`src/rtl/seg7_pkg.sv`:
```
// Shared types, glyph constants and the 4-bit to 7-segment lookup for the
// multiplexed display driver. Segments are ordered a..g with seg[0]=a, active-low.
package seg7_pkg;

    typedef logic [0:6] seg_t;

    localparam seg_t SEG_0     = 7'b0000001;
    localparam seg_t SEG_1     = 7'b1001111;
    localparam seg_t SEG_2     = 7'b0010010;
    localparam seg_t SEG_3     = 7'b0000110;
    localparam seg_t SEG_4     = 7'b1001100;
    localparam seg_t SEG_5     = 7'b0100100;
    localparam seg_t SEG_6     = 7'b0100000;
    localparam seg_t SEG_7     = 7'b0001111;
    localparam seg_t SEG_8     = 7'b0000000;
    localparam seg_t SEG_9     = 7'b0000100;
    localparam seg_t SEG_A     = 7'b0001000;
    localparam seg_t SEG_B     = 7'b1100000;
    localparam seg_t SEG_C     = 7'b0110001;
    localparam seg_t SEG_D     = 7'b1000010;
    localparam seg_t SEG_E     = 7'b0110000;
    localparam seg_t SEG_F     = 7'b0111000;
    localparam seg_t SEG_BLANK = 7'b1111111;

    function automatic seg_t digit_to_seg(input logic [3:0] code, input logic hex_mode);
        seg_t glyph;
        case (code)
            4'd0:    glyph = SEG_0;
            4'd1:    glyph = SEG_1;
            4'd2:    glyph = SEG_2;
            4'd3:    glyph = SEG_3;
            4'd4:    glyph = SEG_4;
            4'd5:    glyph = SEG_5;
            4'd6:    glyph = SEG_6;
            4'd7:    glyph = SEG_7;
            4'd8:    glyph = SEG_8;
            4'd9:    glyph = SEG_9;
            // Non-decimal codes only render when the build opts into hex digits.
            4'd10:   glyph = hex_mode ? SEG_A : SEG_BLANK;
            4'd11:   glyph = hex_mode ? SEG_B : SEG_BLANK;
            4'd12:   glyph = hex_mode ? SEG_C : SEG_BLANK;
            4'd13:   glyph = hex_mode ? SEG_D : SEG_BLANK;
            4'd14:   glyph = hex_mode ? SEG_E : SEG_BLANK;
            4'd15:   glyph = hex_mode ? SEG_F : SEG_BLANK;
            default: glyph = SEG_BLANK;
        endcase
        return glyph;
    endfunction

endpackage

```
`src/rtl/seg7_hex_dec.sv`:
```
// Combinational digit decoder: one 4-bit code to an active-low segment pattern.
module seg7_hex_dec
    import seg7_pkg::*;
#(
    parameter int HEX_MODE = 0
) (
    input  logic [3:0] code,
    output seg_t       seg
);

    assign seg = digit_to_seg(code, (HEX_MODE != 0));

endmodule

```
`src/rtl/seg7_scan.sv`:
```
// Time-multiplexed common-anode 7-segment driver with per-frame snapshots,
// leading-zero blanking, decimal points and registered pin outputs.
module seg7_scan
    import seg7_pkg::*;
#(
    parameter int NUM_DIGITS    = 4,
    parameter int SCAN_DIV      = 50000,
    parameter int HEX_MODE      = 0,
    parameter int AN_ACTIVE_LOW = 1
) (
    input  logic                      clk,
    input  logic                      rst,
    input  logic                      en,
    input  logic [4*NUM_DIGITS-1:0]   value,
    input  logic [NUM_DIGITS-1:0]     dp_in,
    input  logic                      blank_lz,
    output seg_t                      seg,
    output logic                      dp,
    output logic [NUM_DIGITS-1:0]     an,
    output logic                      frame_st
);

    localparam int PW = $clog2(SCAN_DIV);
    localparam int IW = $clog2(NUM_DIGITS);
    localparam logic [NUM_DIGITS-1:0] AN_OFF = (AN_ACTIVE_LOW != 0) ? {NUM_DIGITS{1'b1}} : {NUM_DIGITS{1'b0}};

    logic [PW-1:0]           presc_r;
    logic [IW-1:0]           idx_r;
    logic [4*NUM_DIGITS-1:0] snap_r;
    logic [NUM_DIGITS-1:0]   snap_dp_r;
    logic                    snap_blz_r;
    logic                    load_pend_r;

    logic                    tick_s;
    logic                    last_digit_s;
    logic                    take_s;
    logic [3:0]              cur_code_s;
    seg_t                    dec_seg_s;
    logic [NUM_DIGITS-1:0]   blank_mask_s;
    logic [NUM_DIGITS-1:0]   an_on_s;

    assign tick_s       = (presc_r == PW'(SCAN_DIV - 1));
    assign last_digit_s = (idx_r == IW'(NUM_DIGITS - 1));
    assign take_s       = en & (load_pend_r | (tick_s & last_digit_s));
    assign cur_code_s   = snap_r[{idx_r, 2'b00} +: 4];
    assign an_on_s      = {{(NUM_DIGITS-1){1'b0}}, 1'b1} << idx_r;

    seg7_hex_dec #(.HEX_MODE(HEX_MODE)) u_dec (
        .code (cur_code_s),
        .seg  (dec_seg_s)
    );

    // Prescaler and digit index; both freeze while the display is disabled.
    always_ff @(posedge clk or posedge rst) begin
        if (rst) begin
            presc_r <= {PW{1'b0}};
            idx_r   <= {IW{1'b0}};
        end else if (en) begin
            if (tick_s) begin
                presc_r <= {PW{1'b0}};
                idx_r   <= last_digit_s ? {IW{1'b0}} : idx_r + IW'(1);
            end else begin
                presc_r <= presc_r + PW'(1);
            end
        end
    end

    // Frame snapshot: inputs are sampled once per frame so a scan never tears.
    always_ff @(posedge clk or posedge rst) begin
        if (rst) begin
            snap_r      <= {(4*NUM_DIGITS){1'b0}};
            snap_dp_r   <= {NUM_DIGITS{1'b0}};
            snap_blz_r  <= 1'b0;
            load_pend_r <= 1'b1;
        end else if (take_s) begin
            snap_r      <= value;
            snap_dp_r   <= dp_in;
            snap_blz_r  <= blank_lz;
            load_pend_r <= 1'b0;
        end
    end

    // Leading-zero mask: walk from the top digit down while every digit seen is zero.
    always_comb begin
        logic upper_zero;
        upper_zero   = 1'b1;
        blank_mask_s = {NUM_DIGITS{1'b0}};
        for (int i = NUM_DIGITS - 1; i >= 0; i--) begin
            upper_zero = upper_zero & (snap_r[4*i +: 4] == 4'd0);
            if (snap_blz_r && (i > 0) && upper_zero) begin
                blank_mask_s[i] = 1'b1;
            end else begin
                blank_mask_s[i] = 1'b0;
            end
        end
    end

    // Pin registers, one cycle behind the index/snapshot they are derived from.
    always_ff @(posedge clk or posedge rst) begin
        if (rst) begin
            seg      <= SEG_BLANK;
            dp       <= 1'b1;
            an       <= AN_OFF;
            frame_st <= 1'b0;
        end else if (!en) begin
            seg      <= SEG_BLANK;
            dp       <= 1'b1;
            an       <= AN_OFF;
            frame_st <= 1'b0;
        end else begin
            seg      <= blank_mask_s[idx_r] ? SEG_BLANK : dec_seg_s;
            dp       <= blank_mask_s[idx_r] ? 1'b1 : ~snap_dp_r[idx_r];
            an       <= (AN_ACTIVE_LOW != 0) ? ~an_on_s : an_on_s;
            frame_st <= take_s;
        end
    end

endmodule

```
`config.mk`:
```
export PLATFORM = asap7
export DESIGN_NAME = seg7_scan
export DESIGN_NICKNAME = d
export VERILOG_FILES = /design/src/rtl/seg7_pkg.sv /design/src/rtl/seg7_hex_dec.sv /design/src/rtl/seg7_scan.sv
export SDC_FILE = /design/constraint.sdc
export NUM_CORES = 1
export LEC_CHECK = 0
export BUFFER_PORTS_ARGS = -buffer_cell BUFx4_ASAP7_75t_R
export CAP_MARGIN = 20
export CELL_PAD_IN_SITES_DETAIL_PLACEMENT = 0
export CELL_PAD_IN_SITES_GLOBAL_PLACEMENT = 1
export CORE_ASPECT_RATIO = 0.5
export CORE_MARGIN = 2.5
export CORE_UTILIZATION = 49
export CORNER = TC
export DETAILED_ROUTE_END_ITERATION = 6
export MAX_ROUTING_LAYER = M5
export PLACE_DENSITY = 0.81
export SLEW_MARGIN = 10
export SYNTH_ARGS = -nofsm -noshare
export SYNTH_HDL_FRONTEND = slang
export SYNTH_HIERARCHICAL = 1
export SYNTH_MINIMUM_KEEP_SIZE = 0
export SYNTH_SLANG_ARGS = --single-unit
```
`constraint.sdc`:
```
# times in ps, capacitances in fF
create_clock -name clk -period 440 [get_ports clk]
set_clock_uncertainty 10 [all_clocks]
set_input_delay 66 -clock clk [delete_from_list [all_inputs] [get_ports clk]]
set_output_delay 66 -clock clk [all_outputs]
set_load 5 [all_outputs]
```
# Word level (Yosys, flattened, before mapping)
# Memory sizes are Yosys's and may differ from the RTL's.
# Cells that the tools add are included.
# totals
register_bits	53
mem_count	1
mem_bits_ro	112
output_inout_bits	13
inputBits	24
wordCells	47
# classes
n_eq_ne	2
reduce_logical	7
n_mux	15
n_addsub	2
bitwise_logic	7
magnitude_cmp	1
shifts	2
# memory_table
memory	words	word_bits	rd	rd_ports_with_merged_regs	write_ports	line	source
(no name shown)	16	7	1	0	0	seg7_pkg.sv:27	case (code)
# ops
operator	n
$add 16x1->16 const B	1
$eq 16x16->1 const B	1
$mux 16	1
$shiftx 16x5->4	1
$mux 7	2
$logic_not 4->1	3
$mux 1	8
$and 1x1->1	4
$bmux 1 s2	2
$mux 4	1
$not 4->4	1
$shl 1x2->4 const A	1
$logic_and 1x1->1	3
$lt 2x3->1 const B	1
$add 2x1->2 const B	1
$eq 2x2->1 const B	1
$mux 2	1
$reduce_and 2->1	1
$not 1->1	1
$or 1x1->1	1

# Depth between registers and ports, before layout
# Gate-level depths: netlist (run 1).
# depth
depth_word	9
mapped_depth	11
depth_no_buf	7

# Hierarchy
# The synthesis (run 1) kept the hierarchy.
# by_module_without_submodules
module	n_inst	seq_area_each_um2	area_each_um2	cells_each
seg7_scan	1	20.091	57.401	394
seg7_hex_dec	1	0.000	2.377	26

# Worst setup path after synthesis (run 1)
# No wires, ideal clock.
# synth_path
kind	register to register
start	reg idx_r[0]
end	reg seg[3]
period_less_slack_ps	364.2
stages_incl_launch_ff	12
arrival_ps	345.9
path_buffers	4
slack_ps	75.8
t_required_ps	421.7
setup_time_ps	8.3
cell_sequence	DFFASRHQNx1 BUFx6f BUFx3 BUFx2 NAND2x1 OA211x2 AO21x1 BUFx6f OA21x2 OR2x2 OR3x1 OR2x2
# synth_via
elab_chain_cells	4
elab_cells_between_ends	6
cone_classes	shift (1); mux (4); memory (1)
# synth_lines
item	line	source
start, declared	seg7_scan.sv:28	logic [IW-1:0] idx_r;
start signal, assigned	seg7_scan.sv:57	idx_r <= {IW{1'b0}};
start signal, assigned	seg7_scan.sv:61	idx_r <= last_digit_s ? {IW{1'b0}} : idx_r + IW'(1);
$shiftx 16x5->4	seg7_scan.sv:45	assign cur_code_s = snap_r[{idx_r, 2'b00} +: 4];
net cur_code_s[2]	seg7_scan.sv:37	logic [3:0] cur_code_s;
$mem_v2 16x7	--	
net dec_seg_s[3]	seg7_scan.sv:38	seg_t dec_seg_s;
$mux 7	seg7_scan.sv:111	seg <= blank_mask_s[idx_r] ? SEG_BLANK : dec_seg_s;
$mux 7	seg7_scan.sv:105	end else if (!en) begin
end signal, assigned	seg7_scan.sv:111	
end, declared	seg7_scan.sv:17	output seg_t seg,
# The timed path passes the listed nets, and every way through them passes these cells. The select of a mux whose other input is x is not followed.
# A chain may end at the register's enable or synchronous reset.

# Final worst setup path (run 1)
# Same ends and word-level chain as after synthesis.

==> results.md, run 1 <==
* Status: finished, final reports clean
* Post-CTS Resized at 0
* DIE AREA at 264 sq um
* Post-route setup TNS at 0 ps
* Reg area at 20.1 sq um
* Post-layout minimum cycle time at 355 ps
* Grt M4 use at 0.0161
* M2 usage at 0.151
* Routability cong. at 0.623
* Placed cell area at ~65 sq um
* Port buffer count at 36
* Most frequent cells in the layout: DFFASRHQNx1, TIEHIx1, INVx1
* Fmax at about 2800 MHz
* H-tree depth at 2
* Starting density of the core at 0.508
* Fill cells at 648
* P_leak at about 53 nW
* Root Buffer: BUFx4
* Total track usage at 0.0782
* DRC violations left at 0
* Vias/cell at 7.99
* GRT busiest layer: M2
* Worst setup path category: flop to flop
* PwrDens at between 5000 and 6000 nW/um^2
* Clk buf depth at 2
* RSZ-0062 raised after global routing: no
* Antenna diode count at 0
* Pin count of the biggest net entering global routing at 47
* Total gr overflow at 0
* Synthesized instance count at 420
* DIE HEIGHT at 12.8 microns
* First-pass GRT wire length at 2.09 mm
* Yosys Warn Count at 33
* M3 GRT Util at 0.113
* Clk sinks at 53
* Detailed Routing Iterations Pass 1 at 3
* Hold crit path type: input port to async pin
* Routed Antenna Nets at 0
* Die width at 20.6 microns
* Peak supply drop at 0.00192 V
* HPWL Detailed at about 910 microns
* Num ports at 37
* Post-layout nets at 512
* Post-Route WL at 1.34 mm
* Average size of a mapped cell at about 0.14 sq um
* Fraction of layout cells with a size suffix above 1 at 0.315
* Core Footprint at 118 sq um
* Critical path arrival at 407 ps
* Num CTS Buffers at 5
* Multi-input gate area at ~34 sq um
* Worst-path clk slew at about 31 ps
* Final hold vios at 0
* Vias in the first global route at approximately 3700
* Register area share after synthesis at 0.336
* Final Max Slew Viols at 0
* Yosys cell types at 33
* Rows at 28
* Design Area, Final at 65.7 sq um
* Area grow syn2layout at 9.85%
* CTS tree: built
* Worst Tran Pin Value at 134 ps
* Final core utilization at 0.559
* # Max-Cap Violations at 0
* Drt wl/cell at between 2 and 2.5 microns
* Clock Latency Late Sink at ~60 ps
* Seq cells post-synth at 53
* Hold-fix buffer count after cts at 0
* Via count at 4356
* Max-slew headroom at 0.582
* Period utilisation layout at 0.806
* Tot Pwr at 0.000335 W
* Mapped Area at 59.8 sq um
* Setup-failing EPs final at 0
* Crit path max fanout at 46
* DRT iter0 DRCs at ~150
* CP Capture Type: flop
* Worst Path Required at 492 ps
* Critical Path Start Type: flop
* Post-CTS Setup Bufs at 0
## sequential cells by signal (all words and copies together) (netlist names)
register     flops
an               4
presc_r         16
dp               1
idx_r            2
snap_blz_r       1
seg              7
snap_r          16
load_pend_r      1
snap_dp_r        4
frame_st         1
## final timing paths
kind | from | endpoint | slack (ps) | cells past startpoint
worst max-delay path | idx_r[0] | seg[3] | 85 | 8
worst min-delay path | rst | presc_r[14] | 25 | 2
worst max register to register | idx_r[0] | seg[3] | 85 | 8
worst min register to register | presc_r[2] | presc_r[2] | 67 | 1
max in group asynchronous | rst | snap_r[14] | 285 | 3
min in group clk | en | an[3] | 44 | 2
## metrics by stage
step           hold WS (ps)  std cells  setup WS, ps
2_1_floorplan          65.7        472          75.8
4_1_cts                26.4        545          92.6
3_3_place_gp           68.4        537          96.0
3_5_place_dp           67.7        537          95.9
5_1_grt                26.2        545          77.0
6_report               24.5        545          85.5
## Yosys cell counts
| cell type | count | area (sq um) |
|---|---|---|
| DFFASRHQNx1 | 53 | 20.1 |
| AO21x1 | 33 | 2.89 |
| OR2x2 | 14 | 1.22 |
| AO32x1 | 1 | 0.117 |
| BUFx3 | 9 | 0.787 |
| NOR3x1 | 22 | 3.53 |
| NOR2x1 | 11 | 0.962 |
| BUFx2 | 25 | 1.82 |
| AOI22x1 | 1 | 0.146 |
| OR3x1 | 31 | 2.71 |
| NAND3x1 | 21 | 3.37 |
| AO31x2 | 1 | 0.233 |
| BUFx6f | 7 | 1.02 |
| OA211x2 | 29 | 3.38 |
| OR5x1 | 2 | 0.233 |
| XNOR2x2 | 6 | 0.962 |
| NOR2x2 | 1 | 0.146 |
| AO221x1 | 1 | 0.146 |
| TIEHIx1 | 1 | 0.0437 |
| AND2x2 | 6 | 0.525 |
| AND3x1 | 7 | 0.612 |
| BUFx12f | 1 | 0.262 |
| OA21x2 | 9 | 0.919 |
| AND4x1 | 9 | 0.919 |
| NAND2x1 | 11 | 0.962 |
| OA221x2 | 21 | 4.90 |
| INVx1 | 51 | 2.23 |
| OR4x1 | 4 | 0.408 |
| AND5x1 | 23 | 2.68 |
| XOR2x2 | 5 | 0.802 |
| OAI21x1 | 2 | 0.233 |
| OA31x2 | 1 | 0.219 |
| NAND3x2 | 1 | 0.292 |
## final cells by class
cell class	count	share of cell area
repair buffers	51	0.0777
clock buffers	6	0.00888
multi-input cells	273	0.510
flip-flops and latches	53	0.306
tie cells	53	0.0353
inverters	51	0.0342
clock inverters	2	0.00266
well taps	56	0.0249
## worst max-delay path: stages (launching register included)
cell and delay (ps):
DFFASRHQNx1 64, BUFx6f 41, NAND2x1 19, OA211x2 41, AO21x1 44, OA21x2 34
OR2x2 25, OR3x1 28, OR2x2 23
## metal layers
layer,wire length (microns),vias to the layer above
M7,0,-
M6,0,0
M5,27,0
M4,133,29
M3,619,280
M2,558,2440
M1,-,1607
## cells by family after synthesis
kind of cell,share of synthesized area
AO/OA/AOI/OAI,0.220
XOR/XNOR,0.0295
buffers and inverters,0.102
flip-flops,0.336
other,0.000732
AND/OR/NAND/NOR,0.311
## power breakdown
part | internal, W | switching (W)
Sequential | 0.000128 | 0.0000221
Combinational | 0.0000468 | 0.0000628
Clock | 0.0000255 | 0.0000499
Power figures use the tool's default switching activity.
==> inputs of run 2 (changes only) <==
--- a/config.mk
+++ b/config.mk
@@ -11,11 +11,11 @@
 export CELL_PAD_IN_SITES_GLOBAL_PLACEMENT = 1
 export CORE_ASPECT_RATIO = 0.5
 export CORE_MARGIN = 2.5
-export CORE_UTILIZATION = 49
+export CORE_UTILIZATION = 45
 export CORNER = TC
 export DETAILED_ROUTE_END_ITERATION = 6
 export MAX_ROUTING_LAYER = M5
-export PLACE_DENSITY = 0.81
+export PLACE_DENSITY = 0.78
 export SLEW_MARGIN = 10
 export SYNTH_ARGS = -nofsm -noshare
 export SYNTH_HDL_FRONTEND = slang
==> constraint.sdc (replaced) <==
# times in ps, capacitances in fF
create_clock -name clk -period 320 [get_ports clk]
set_clock_uncertainty 10 [all_clocks]
set_input_delay 48 -clock clk [delete_from_list [all_inputs] [get_ports clk]]
set_output_delay 48 -clock clk [all_outputs]
set_load 5 [all_outputs]
==> run 2 against run 1 <==
Against the previous run:
- core utilization is 3.0 points lower
- total power rose by 44%
- register-to-register slack worse by 84 ps
- sequential share of layout area shrank 0.70 points
- hold slack lost 17 ps
- combinational power rose by 46%
- sequential power grew 36%
- die area up 6.0%
- maximum frequency up 11%
- critical endpoint is now snap_r[10]
- largest cell class unchanged
==> results.md, run 2 (synthesis results as in run 1) <==
* Vias/cell at 8.13
* Pin count of the biggest net entering global routing at 31
* Period utilisation layout at 0.997
* Post-layout nets at between 500 and 600
* Starting density of the core at 0.470
* Total track usage at 0.0782
* Clock Latency Late Sink at 62 ps
* Max-slew headroom at 0.593
* Most frequent cells in the layout: DFFASRHQNx1, TIEHIx1, INVx1
* P_leak at about 56 nW
* Critical path arrival at 366 ps
* Max incr delay on CP at 69 ps
* Peak supply drop at 0.00443 V
* Vias in the first global route at ~4000
* Post-route setup TNS at 0 ps
* Largest regs: presc_r (16), snap_r (16), seg (7)
* Drt wl/cell at 2.56 microns
* Crit-path slowest cell: DFFASRHQNx1
* Status: finished, final reports clean
* DRC violations left at 0
* Crit path max fanout at 30
* Worst Tran Pin Value at 130 ps
* Total gr overflow at 0
* Hold-fix buffer count after cts at 0
* Antenna diode count at 0
* CTS tree: built
* Clk buf depth at 2
* Via count at 4544
* Num CTS Buffers at 5
* DIE AREA at ~280 sq um
* Worst Path Required at 367 ps
* Worst setup path category: flop to flop
* Hold crit path type: input port to async pin
* Post-Route WL at roughly 1.4 mm
* Root Buffer: BUFx4
* Fraction of layout cells with a size suffix above 1 at 0.337
* Setup-failing EPs final at 0
* DIE HEIGHT at approximately 13 microns
* Die width at 21.3 microns
* Final hold vios at 0
* Num ports at 37
* Fmax at 3130 MHz
* Fill cells at 683
* Clk sinks at 53
* HPWL Detailed at ~1000 microns
* Tot Pwr at 0.000480 W
* DRT iter0 DRCs at 119
* Routability cong. at 0.606
* # Max-Cap Violations at 0
* Final Max Slew Viols at 0
* Post-CTS Setup Bufs at 0
* Port buffer count at 36
* Routed Antenna Nets at 0
* Critical Path Start Type: flop
* Crit path launch: idx_r[1]
* Buf+Inv Stages, Crit Path at 2
* Post-layout minimum cycle time at 319 ps
* Worst-path clk slew at about 32 ps
* Rows at 29
* PwrDens at 7150 nW/um^2
* H-tree depth at 2
* Top cell family by delay on the critical path: compound AO/OA/AOI/OAI gates
* CP cell instances: BUFx8 > NOR2x2 > AO21x1 > BUFx3 > OA221x2 > OA211x2
* Critical R2R Launch: idx_r[1]
* Area grow syn2layout at 12.4%
* Detailed Routing Iterations Pass 1 at 4
* First-pass GRT wire length at around 2.2 mm
* CP Capture Type: flop
* Core Footprint at 127 sq um
==> run 2: through the flow <==
step | utilization | instances | hold WS (ps) | setup slack (ps) | instance area [sq um]
floorplan | - | 472 | 65.7 | -8.27 | 62.5
global placement | 0.520 | 550 | 59.2 | 14.4 | 66.2
detailed placement | 0.520 | 550 | 58.9 | 14.5 | 66.2
CTS | 0.527 | 558 | 8.91 | 8.17 | 67.1
global route | 0.528 | 559 | 8.55 | -0.421 | 67.2
finish | 0.528 | 559 | 7.32 | 0.960 | 67.2
==> run 2: final timing paths <==
kind,end,slack [ps],depth (start not counted)
max,snap_r[10],1,6
min,snap_r[1],7,2
max reg2reg,snap_r[10],1,6
min reg2reg,presc_r[13],58,1
max in group asynchronous,presc_r[8],195,3
min in group clk,presc_r[0],17,2
==> run 2: where the power goes <==
part	switching [W]	internal, W	leakage (nW)
combinational	0.0000917	0.0000696	46.4
clock	0.0000679	0.0000470	1.13
sequential	0.0000286	0.000176	8.80
total	0.000188	0.000292	56.3
==> run 2: area by class of cell <==
cell class	count	area, sq um	area share
Tie cell	53	2.32	0.0345
Tap cell	58	1.69	0.0252
Clock buffer	7	0.787	0.0117
Clock inverter	1	0.117	0.00174
Multi-Input combinational cell	273	33.6	0.500
Timing Repair Buffer	63	6.36	0.0946
Inverter	51	2.26	0.0336
Sequential cell	53	20.1	0.299
==> run 2: what timing repair did <==
| item | CTS | global route |
|---|---|---|
| setup endpoints to repair | 0 | 6 |
| resized for setup | 0 | 3 |
| hold endpoints to repair | 0 | 0 |
==> run 2: routing by layer <==
layer	vias up	wire, microns	track usage
M1	1632	-	-
M7	-	0	-
M6	0	0	-
M5	0	33	0.0120
M2	2552	578	0.150
M3	322	646	0.110
M4	38	172	0.0204
